--- src/rtl/uart_rx_buffer.sv ---
// rtl/uart_rx_buffer.sv - receive byte FIFO with synchronized capture, overrun and irq
// Optional threshold interrupt enabled by defining UART_RX_BUF_THRESH_IRQ_EN.
module uart_rx_buffer #(
    parameter int DEPTH  = 8,
    parameter int DATA_W = 8,
    localparam int CW    = $clog2(DEPTH + 1),
    localparam int AW    = $clog2(DEPTH)
) (
    input  logic              clk,
    input  logic              rst,
    input  logic [DATA_W-1:0] rx_data,
    input  logic              rx_flag,
    input  logic              rd_en,
    input  logic              clr_overrun,
`ifdef UART_RX_BUF_THRESH_IRQ_EN
    input  logic [CW-1:0]     rx_thresh,
`endif
    output logic [DATA_W-1:0] rd_data,
    output logic              empty,
    output logic              full,
    output logic [CW-1:0]     count,
    output logic              overrun,
    output logic              irq
);

    typedef enum logic {
        ST_ARMED = 1'b0,
        ST_HELD  = 1'b1
    } cap_state_t;

    cap_state_t        r_state;
    cap_state_t        w_state_nxt;
    logic              r_sync1;
    logic              r_sync2;
    logic              w_push;
    logic              w_pop;
    logic              w_wr;
    logic              w_drop;
    logic [AW-1:0]     r_wr_ptr;
    logic [AW-1:0]     r_rd_ptr;
    logic [CW-1:0]     r_count;
    logic              r_overrun;
    logic [DATA_W-1:0] r_mem [DEPTH];

    // rx_flag comes from the baud-clock domain
    always_ff @(posedge clk or posedge rst) begin
        if (rst) begin
            r_sync1 <= 1'b0;
            r_sync2 <= 1'b0;
        end else begin
            r_sync1 <= rx_flag;
            r_sync2 <= r_sync1;
        end
    end

    always_ff @(posedge clk or posedge rst) begin
        if (rst) begin
            r_state <= ST_ARMED;
        end else begin
            r_state <= w_state_nxt;
        end
    end

    always_comb begin
        w_state_nxt = r_state;
        w_push      = 1'b0;
        case (r_state)
            ST_ARMED: begin
                if (r_sync2) begin
                    w_push      = 1'b1;
                    w_state_nxt = ST_HELD;
                end
            end
            ST_HELD: begin
                if (!r_sync2) begin
                    w_state_nxt = ST_ARMED;
                end
            end
            default: w_state_nxt = ST_ARMED;
        endcase
    end

    // A pop on the same edge frees the slot the push writes into, even when full
    assign w_pop  = rd_en && (r_count != '0);
    assign w_wr   = w_push && (!full || w_pop);
    assign w_drop = w_push && full && !w_pop;

    always_ff @(posedge clk) begin
        if (w_wr) begin
            r_mem[r_wr_ptr] <= rx_data;
        end
    end

    always_ff @(posedge clk or posedge rst) begin
        if (rst) begin
            r_wr_ptr <= '0;
            r_rd_ptr <= '0;
            r_count  <= '0;
        end else begin
            if (w_wr) begin
                r_wr_ptr <= r_wr_ptr + AW'(1);
            end
            if (w_pop) begin
                r_rd_ptr <= r_rd_ptr + AW'(1);
            end
            case ({w_wr, w_pop})
                2'b10:   r_count <= r_count + CW'(1);
                2'b01:   r_count <= r_count - CW'(1);
                default: r_count <= r_count;
            endcase
        end
    end

    // Drop wins over a same-cycle clear so the loss is never hidden
    always_ff @(posedge clk or posedge rst) begin
        if (rst) begin
            r_overrun <= 1'b0;
        end else if (w_drop) begin
            r_overrun <= 1'b1;
        end else if (clr_overrun) begin
            r_overrun <= 1'b0;
        end
    end

    assign rd_data = r_mem[r_rd_ptr];
    assign count   = r_count;
    assign empty   = (r_count == '0);
    assign full    = (r_count == CW'(DEPTH));
    assign overrun = r_overrun;

`ifdef UART_RX_BUF_THRESH_IRQ_EN
    assign irq = ((rx_thresh != '0) && (r_count >= rx_thresh)) || r_overrun;
`else
    assign irq = !empty;
`endif

endmodule

--- config.mk ---
export PLATFORM = ihp-sg13g2
export DESIGN_NAME = uart_rx_buffer
export DESIGN_NICKNAME = d
export VERILOG_FILES = /design/src/rtl/uart_rx_buffer.sv
export SDC_FILE = /design/constraint.sdc
export NUM_CORES = 1
export LEC_CHECK = 0
export BUFFER_PORTS_ARGS = -buffer_cell sg13g2_buf_2
export CAP_MARGIN = 5
export CORE_ASPECT_RATIO = 1.2
export CORE_MARGIN = 20
export CORE_UTILIZATION = 45
export CTS_CLUSTER_SIZE = 6
export DETAILED_ROUTE_END_ITERATION = 8
export PLACE_DENSITY = 0.64
export SYNTH_ARGS = -nofsm -noshare
export SYNTH_HDL_FRONTEND = slang
export SYNTH_SLANG_ARGS = --single-unit
export TNS_END_PERCENT = 1
--- constraint.sdc ---
create_clock -name clk -period 1.26 [get_ports clk]
set_input_delay 0.252 -clock clk [delete_from_list [all_inputs] [get_ports clk]]
set_output_delay 0.252 -clock clk [all_outputs]
set_load 0.02 [all_outputs]
==> flow_summary_export.csv, run 1 <==
group,metric,value,unit
yosys,yosysMostFrequentCell,"dfrbpq_1",
pwr,leakagePower,445,nW
timing,worstMarginPinSlew,0.389,ns
clock_network,cts_buffers,17,
yosys,synthFlopType,"dfrbpq_1",
placed_design,dpl-instance-area,0.00743,sq mm
global_routing,grt_pass1_wl,15900,microns
global_routing,grt_overflow_total,0,
pwr,powerDensity,1240,mW/mm^2
timing,setup_ws,-0.135,ns
route,drt_first_pass_iters,4,
floorplan,start_util,46.6,%
timing,hold_ws,0.141,ns
yosys,synthTopCellsByCount,"78 x dfrbpq_1, 72 x mux2_1, 16 x mux4_1",
clock_network,cts_tree,"built",
route,drc,0,
critical_path,end_kind,"output port",
global_routing,grt_pass1_vias,2262,
timing,setup_viol,9,
critical_path,required,1.01,ns
yosys,syn_inst,248,
timing,slew_violations,0,
yosys,yosysWarnings,1,
route,drtAntennaViolNets,0,
floorplan,die_w,151,microns
timing,setup_tns,-0.953,ns
layout,syn2layout_area_growth,20.3,%
floorplan,tap_cells,0,
floorplan,die_h,173,microns
yosys,yosys_register_bits,78,
floorplan,fp.dieArea,0.0260,sq mm
yosys,synth_top_area_share,57.7,%
layout,final_area,0.00796,sq mm
layout,fin_nets,386,
timing,max_slew_margin,84.5,%
timing,finalCritPeriodShare,111,%
route,drt_wl_total,10200,microns
pwr,ir_worst_vdd,0.0144,V
floorplan,io_pins,29,
floorplan,core.rowCount,34,
yosys,syn_area_per_cell,26.7,sq um
global_routing,grt_usage,5.70,%
placed_design,dp_hpwl,7380,microns
timing,final.min_clock_period,1.40,ns
global_routing,antenna_found_initial,0,
placed_design,place_congestion,0.497,
yosys,synth_area_leaders,"dfrbpq_1 58%, mux2_1 20%, mux4_1 9.2%",
timing,skew,0.00469,ns
critical_path,path_max_fanout,8,
hold_path,hp-class,"in -> reg",
clock_network,clk_pin_slew,0.03,ns
clock_network,clockRootBuffer,"buf_4",
layout,final_cell_count_no_fill,373,
clock_network,cts_buffer_depth,2,
yosys,ys_seq_area_share,57.7,%
route,wl_metal4,57,microns
floorplan,coreArea,0.0142,sq mm
layout,n_fill_cell,716,
route,routed-wl-metal3,4190,microns
critical_path,startpoint_type,"flop",
timing,drv_fanout,1,
outcome,violations,"max-fanout violations, negative setup slack",
layout,n_antenna_cell,0,
job,cap_violations,0,
timing,rsz0062_at_grt,"yes",
global_routing,grt_max_degree,17,
route,wl_metal2,5980,microns
placed_design,dpl.cell_count,352,
clock_network,clock_sinks,78,
timing,hold_viol,0,
clock_network,cts.htree.levels,4,
route,routed_via_density,5.71,
yosys,synth_top_area_cell,"dfrbpq_1",
route,wl_per_cell,27.4,microns
layout,final_util,56.1,%
layout,drive_gt1_share,19.3,%
critical_path,critPathKind,"reg -> out",
route,drtIter0Drc,75,
outcome,status,"finished, violations left",
critical_path,worstPathArrival,1.14,ns
placed_design,portBuffers,28,
route,vias,2128,
clock_network,clock_latency,0.33,ns
timing,fmax,717,MHz
yosys,synth_area,0.00662,sq mm
yosys,yosysUniqueCellTypes,31,
==> state kept, by name, indices dropped and copies added (netlist names) <==
| signal | flops |
|---|---|
| r_mem | 64 |
| count | 4 |
| r_sync1 | 1 |
| r_rd_ptr | 3 |
| r_sync2 | 1 |
| r_state | 1 |
| overrun | 1 |
| r_wr_ptr | 3 |
==> critical path: stages, from the launching register on <==
cell	delay, ns
dfrbpq_2	0.24
buf_16	0.11
mux4_1	0.23
mux2_1	0.13
buf_2	0.10
==> power breakdown <==
part / switching, mW / internal (mW)
clock network: 0.621 / 0.961
registers: 0.444 / 4.91
logic: 1.10 / 1.81
==> stage by stage <==
| stage | setup WS (ns) | total power [mW] |
|---|---|---|
| after floorplan | 0.0534 | 7.42 |
| after global routing | -0.203 | 10.3 |
| after CTS | -0.157 | 9.91 |
| after detailed placement | 0.00619 | 8.21 |
| final | -0.135 | 9.84 |
| after global placement | 0.00219 | 8.16 |
==> path summary, 6_finish.rpt <==
check                       startpoint     endpoint  slack, ns  cells after the start
min in group asynchronous          rst      r_sync2       0.27                      2
max reg2reg                   count[1]  r_mem[5][0]       0.09                      6
min reg2reg                    r_sync1      r_sync2       0.19                      0
min                              rd_en  r_rd_ptr[0]       0.14                      3
max                        r_rd_ptr[0]   rd_data[6]      -0.14                      4
max in group asynchronous          rst     count[2]       0.79                      3
==> metal layers <==
metal	vias up	GRT usage [%]	part of all wire, %
Metal1	1168	-	-
Metal2	944	14.8	58
Metal3	16	8.55	41
Metal4	0	0	0.56
Metal5	-	0	0
==> cell usage in the layout (no fill, tap or decap), types with 2 or more instances in the layout <==
cell	count
a21o_1	2
a21oi_1	2
a221oi_1	2
and4_1	2
buf_1	14
buf_16	2
buf_2	34
buf_4	6
buf_8	19
dfrbpq_1	73
dfrbpq_2	5
inv_1	9
mux2_1	72
mux4_1	16
nand2_1	2
nand2b_1	3
nand3_1	4
nand4_1	6
nor2_1	8
nor3_2	2
nor4_2	2
o21ai_1	4
tiehi	64
xnor2_1	9
==> kinds of logic (layout without fill, tap and decap cells) <==
kind of cell / Yosys count / count (layout) / synth area share, %
buf+inv: 24 / 86 / 3.73
flops: 78 / 78 / 57.7
xor+xnor: 9 / 9 / 1.97
other cells: 1 / 64 / 0.110
compound gates: 11 / 11 / 1.81
simple gates: 37 / 37 / 5.68
mux: 88 / 88 / 29.0
==> area by class of cell <==
class                           count  area (sq um)  share of cell area, %
Clock buffer                       17           392                   4.92
Clock inverter                      2          10.9                  0.137
Inverter                            8          45.4                  0.570
Multi-Input combinational cell    145          2560                   32.1
Sequential cell                    78          3830                   48.1
Tie cell                           64           464                   5.83
Timing Repair Buffer               59           660                   8.29
==> timing repair <==
item                                    in CTS  in global routing
hold buffers                                 1                  0
endpoints found under the setup margin      11                 19
setup buffers                                1                  0
hold endpoints to repair                     1                  0
gates resized for setup                     12                  5
pin swaps                                    1                  3
(Power assumes the default switching activity.)
==> inputs of run 2 (changes only) <==
==> constraint.sdc (replaced) <==
create_clock -name clk -period 1.7 [get_ports clk]
set_input_delay 0.34 -clock clk [delete_from_list [all_inputs] [get_ports clk]]
set_output_delay 0.34 -clock clk [all_outputs]
set_load 0.02 [all_outputs]
==> run 2 against run 1 <==
The flow finishes with violations (max-fanout violations). Non-clock buffer count down 16. Wire length is 0.48% higher. Worst setup slack gained 0.23 ns. Clock power fell by 25%. Register-to-register slack better by 0.09 ns. Flip-flop and latch count did not move.
==> flow_summary_export.csv, run 2 (synthesis results as in run 1) <==
group,metric,value,unit
timing,worstMarginPinSlew,0.715,ns
layout,regMostFlops,"r_mem",
layout,final_area,0.00766,sq mm
layout,largest_reg_flops,64,
timing,rsz0062_at_grt,"no",
floorplan,die_w,151,microns
clock_network,clk_pin_slew,0.03,ns
global_routing,grt_overflow_total,0,
layout,final_cell_mix,"78 x dfrbpq_1, 72 x mux2_1, 64 x tiehi, 28 x buf_2",
clock_network,cts_buffer_depth,2,
floorplan,tap_cells,0,
layout,fin_nets,370,
timing,hold_viol,0,
layout,syn2layout_area_growth,15.7,%
clock_network,clockRootBuffer,"buf_4",
layout,final_util,54.0,%
floorplan,io_pins,29,
global_routing,grt_max_degree,17,
layout,layout_commonest_cell,"dfrbpq_1",
hold_path,hp-class,"in -> reg",
pwr,powerDensity,934,mW/mm^2
route,drt_first_pass_iters,4,
placed_design,dpl-instance-area,0.00724,sq mm
critical_path,end_kind,"output port",
critical_path,startpoint_type,"flop",
pwr,power,7.15,mW
global_routing,grt_pass1_wl,16200,microns
route,vias,2102,
clock_network,cts.htree.levels,4,
timing,setup_viol,0,
pwr,leakagePower,455,nW
timing,setup_tns,0,ns
outcome,violations,"max-fanout violations",
clock_network,clock_latency,0.33,ns
layout,n_fill_cell,747,
placed_design,dpl.cell_count,338,
placed_design,portBuffers,28,
clock_network,hold_buffers,0,
pwr,ir_worst_vdd,0.00974,V
layout,final_cell_count_no_fill,357,
layout,n_antenna_cell,0,
timing,hold_ws,0.0915,ns
global_routing,grt_usage,5.75,%
global_routing,grt_pass1_vias,2270,
floorplan,start_util,46.6,%
route,drt_wl_total,10300,microns
timing,drv_fanout,1,
placed_design,place_congestion,0.494,
clock_network,cts_buffers,17,
placed_design,dp_hpwl,7280,microns
floorplan,coreArea,0.0142,sq mm
critical_path,critPathKind,"reg -> out",
outcome,status,"finished, violations left",
critical_path,path_max_fanout,8,
route,wl_per_cell,28.8,microns
timing,skew,0.00204,ns
critical_path,worstPathArrival,1.27,ns
floorplan,die_h,173,microns
timing,setup_ws,0.0940,ns
timing,final.min_clock_period,1.61,ns
clock_network,ctsResizeCount,0,
layout,drive_gt1_share,14.3,%
placed_design,pre_cts_ws,0.0721,ns
job,cap_violations,0,
floorplan,fp.dieArea,0.0260,sq mm
clock_network,cts_setup_buffers,0,
clock_network,clock_sinks,78,
floorplan,core.rowCount,34,
route,drtIter0Drc,103,
route,routed_via_density,5.89,
timing,fmax,623,MHz
timing,finalCritPeriodShare,94.5,%
clock_network,cts_tree,"built",
global_routing,antenna_found_initial,0,
route,drc,0,
timing,slew_violations,0,
route,drtAntennaViolNets,0,
critical_path,required,1.36,ns
timing,max_slew_margin,71.5,%
[run 2: report_power, final]
part / internal [mW] / switching, mW / total [mW]
Clock: 0.712 / 0.467 / 1.18
Combinational: 1.22 / 0.786 / 2.01
Sequential: 3.63 / 0.332 / 3.96
[run 2: worst max-delay path, cell delays in order, from the launching register on]
cell and delay (ns):
dfrbpq_1 0.24, buf_4 0.20, mux4_1 0.27, mux2_1 0.12
buf_2 0.10
[run 2: layout make-up]
type | count | area [sq um] | share of cell area (%)
tie | 64 | 464 | 6.06
clock inverter | 2 | 10.9 | 0.142
multi-input combinational | 145 | 2540 | 33.2
sequential | 78 | 3820 | 49.9
clock buffer | 17 | 392 | 5.12
timing repair buffer | 43 | 385 | 5.02
inverter | 8 | 43.5 | 0.569
[run 2: worst paths after layout]
path,depth (start not counted),slack [ns],to,from
setup / recovery,4,0.09,rd_data[5],r_rd_ptr[0]
hold / removal,1,0.09,r_sync1,rx_flag
setup reg to reg,5,0.18,r_mem[5][6],count[1]
hold reg to reg,0,0.19,r_sync2,r_sync1
max in group asynchronous,3,1.07,r_wr_ptr[2],rst
min in group asynchronous,2,0.34,r_sync2,rst
[run 2: metal layers]
metal   wire (microns)  GRT usage (%)  share of wire (%)  vias to the layer above
Metal1               -              -                  -                     1145
Metal3            4580           9.20                 45                        8
Metal4              95         0.0681               0.92                        0
Metal2            5600           14.2                 55                      949
Metal5               0              0                  0                        -
==> inputs of run 3 (changes only) <==
--- a/config.mk
+++ b/config.mk
@@ -10,6 +10,7 @@
 export CORE_ASPECT_RATIO = 1.2
 export CORE_MARGIN = 20
 export CORE_UTILIZATION = 45
+export CTS_BUF_LIST = sg13g2_buf_4
 export CTS_CLUSTER_SIZE = 6
 export DETAILED_ROUTE_END_ITERATION = 8
 export PLACE_DENSITY = 0.64
==> run 3 against run 2 <==
Fmax increased by 3.4%. Combinational power about the same. Worst setup slack gained 0.053 ns. Sequential power about the same. Critical path depth unchanged. Critical path type unchanged. The run still ends with max-fanout violations unresolved. Die area unchanged. Power down 5.8%. Clock-buffer cell count stayed put.
==> flow_summary_export.csv, run 3 (synthesis results as in run 1) <==
group,metric,value,unit
outcome,status,"finished, violations left",
outcome,violations,"max-fanout violations",
layout,final_cell_mix,"78 x dfrbpq_1, 72 x mux2_1, 64 x tiehi, 28 x buf_2, 20 x buf_4",
layout,final_area,0.00751,sq mm
hold_path,hold_depth,1,
clock_network,clock_sinks,78,
timing,rsz0062_at_grt,"no",
layout,largest_reg_flops,64,
global_routing,grt_max_degree,17,
floorplan,start_util,46.6,%
timing,finalCritPeriodShare,91.3,%
floorplan,fp.dieArea,0.0260,sq mm
placed_design,place_congestion,0.494,
layout,n_antenna_cell,0,
clock_network,cts.htree.levels,4,
critical_path,required,1.36,ns
global_routing,antenna_found_initial,0,
pwr,leakagePower,460,nW
global_routing,grt_pass1_wl,16100,microns
timing,hold_viol,0,
clock_network,cts_tree,"built",
route,drt_wl_total,10200,microns
clock_network,ctsResizeCount,0,
global_routing,grt_usage,5.71,%
route,routed_via_density,5.88,
timing,fmax,644,MHz
global_routing,grt_overflow_total,0,
placed_design,dpl-instance-area,0.00724,sq mm
layout,syn2layout_area_growth,13.5,%
floorplan,tap_cells,0,
critical_path,end_kind,"output port",
timing,worstMarginPinSlew,0.726,ns
hold_path,hp-class,"in -> reg",
layout,regMostFlops,"r_mem",
floorplan,coreArea,0.0142,sq mm
floorplan,core.rowCount,34,
timing,drv_fanout,1,
timing,slew_violations,0,
clock_network,clock_latency,0.28,ns
global_routing,busiest_layer,"Metal2",
clock_network,clk_pin_slew,0.04,ns
critical_path,critPathKind,"reg -> out",
clock_network,cts_buffer_depth,2,
layout,layout_commonest_cell,"dfrbpq_1",
global_routing,grt_pass1_vias,2272,
pwr,powerDensity,896,mW/mm^2
global_routing,metal2_usage,14.1,%
critical_path,worst-r2r-cell-count,5,
route,wl_per_cell,28.6,microns
timing,max_slew_margin,71.0,%
layout,fin_nets,370,
critical_path,worstPathArrival,1.21,ns
timing,final.min_clock_period,1.55,ns
route,vias,2099,
floorplan,die_h,173,microns
route,drtAntennaViolNets,0,
pwr,ir_worst_vdd,0.00994,V
critical_path,path_max_fanout,8,
critical_path,startpoint_type,"flop",
job,cap_violations,0,
layout,drive_gt1_share,14.3,%
route,drc,0,
global_routing,use_metal3,9.17,%
clock_network,cts_buffers,17,
timing,setup_viol,0,
route,drtIter0Drc,92,
placed_design,portBuffers,28,
floorplan,io_pins,29,
global_routing,grt.metal4_usage,0,%
clock_network,hold_buffers,0,
floorplan,die_w,151,microns
timing,setup_tns,0,ns
clock_network,clockRootBuffer,"buf_4",
timing,skew,0.00549,ns
placed_design,dp_hpwl,7280,microns
route,drt_first_pass_iters,5,
clock_network,cts_setup_buffers,0,
run 3: cell count changes in the layout (fill, tap and decap cells not counted):
cell and change:
buf_4 +16, buf_8 -16
run 3: final cells by class:
type / count / area, sq um
clock buffers: 17 / 247
clock inverters: 2 / 10.9
fillers: 753 / 6680
inverters: 8 / 43.5
multi-input cells: 145 / 2540
flip-flops and latches: 78 / 3820
tie cells: 64 / 464
repair buffers: 43 / 385
run 3: path summary, 6_finish.rpt:
path | start | endpoint | slack, ns
max | r_rd_ptr[0] | rd_data[2] | 0.15
min | rx_flag | r_sync1 | 0.14
max reg2reg | count[1] | r_mem[5][6] | 0.20
min reg2reg | r_sync1 | r_sync2 | 0.20
max in group asynchronous | rst | r_wr_ptr[2] | 1.02
min in group asynchronous | rst | r_sync2 | 0.39
run 3: routing by layer:
metal   vias up  routed length [microns]
Metal1     1141                        -
Metal2      949                     5600
Metal3        7                     4530
Metal4        2                       84
Metal5        -                        6
run 3: stage by stage:
stage	total power, mW	setup slack, ns	cells	utilization [%]	hold WS [ns]
2_1_floorplan	5.49	0.376	311	-	0.184
3_3_place_gp	5.99	0.0824	338	51.1	0.184
3_5_place_dp	6.02	0.0721	338	51.1	0.184
5_1_grt	7.07	0.0433	357	53.0	0.107
6_report	6.73	0.147	357	53.0	0.144
4_1_cts	6.79	0.0550	357	52.9	0.128
run 3: where the power goes:
group / switching, mW / internal [mW]
Combinational: 0.786 / 1.22
Sequential: 0.332 / 3.62
Clock: 0.399 / 0.367
run 3: worst max-delay path: stages, from the launching register on:
cell and delay [ns]:
dfrbpq_1 0.24, buf_4 0.20, mux4_1 0.26, mux2_1 0.13
buf_2 0.10
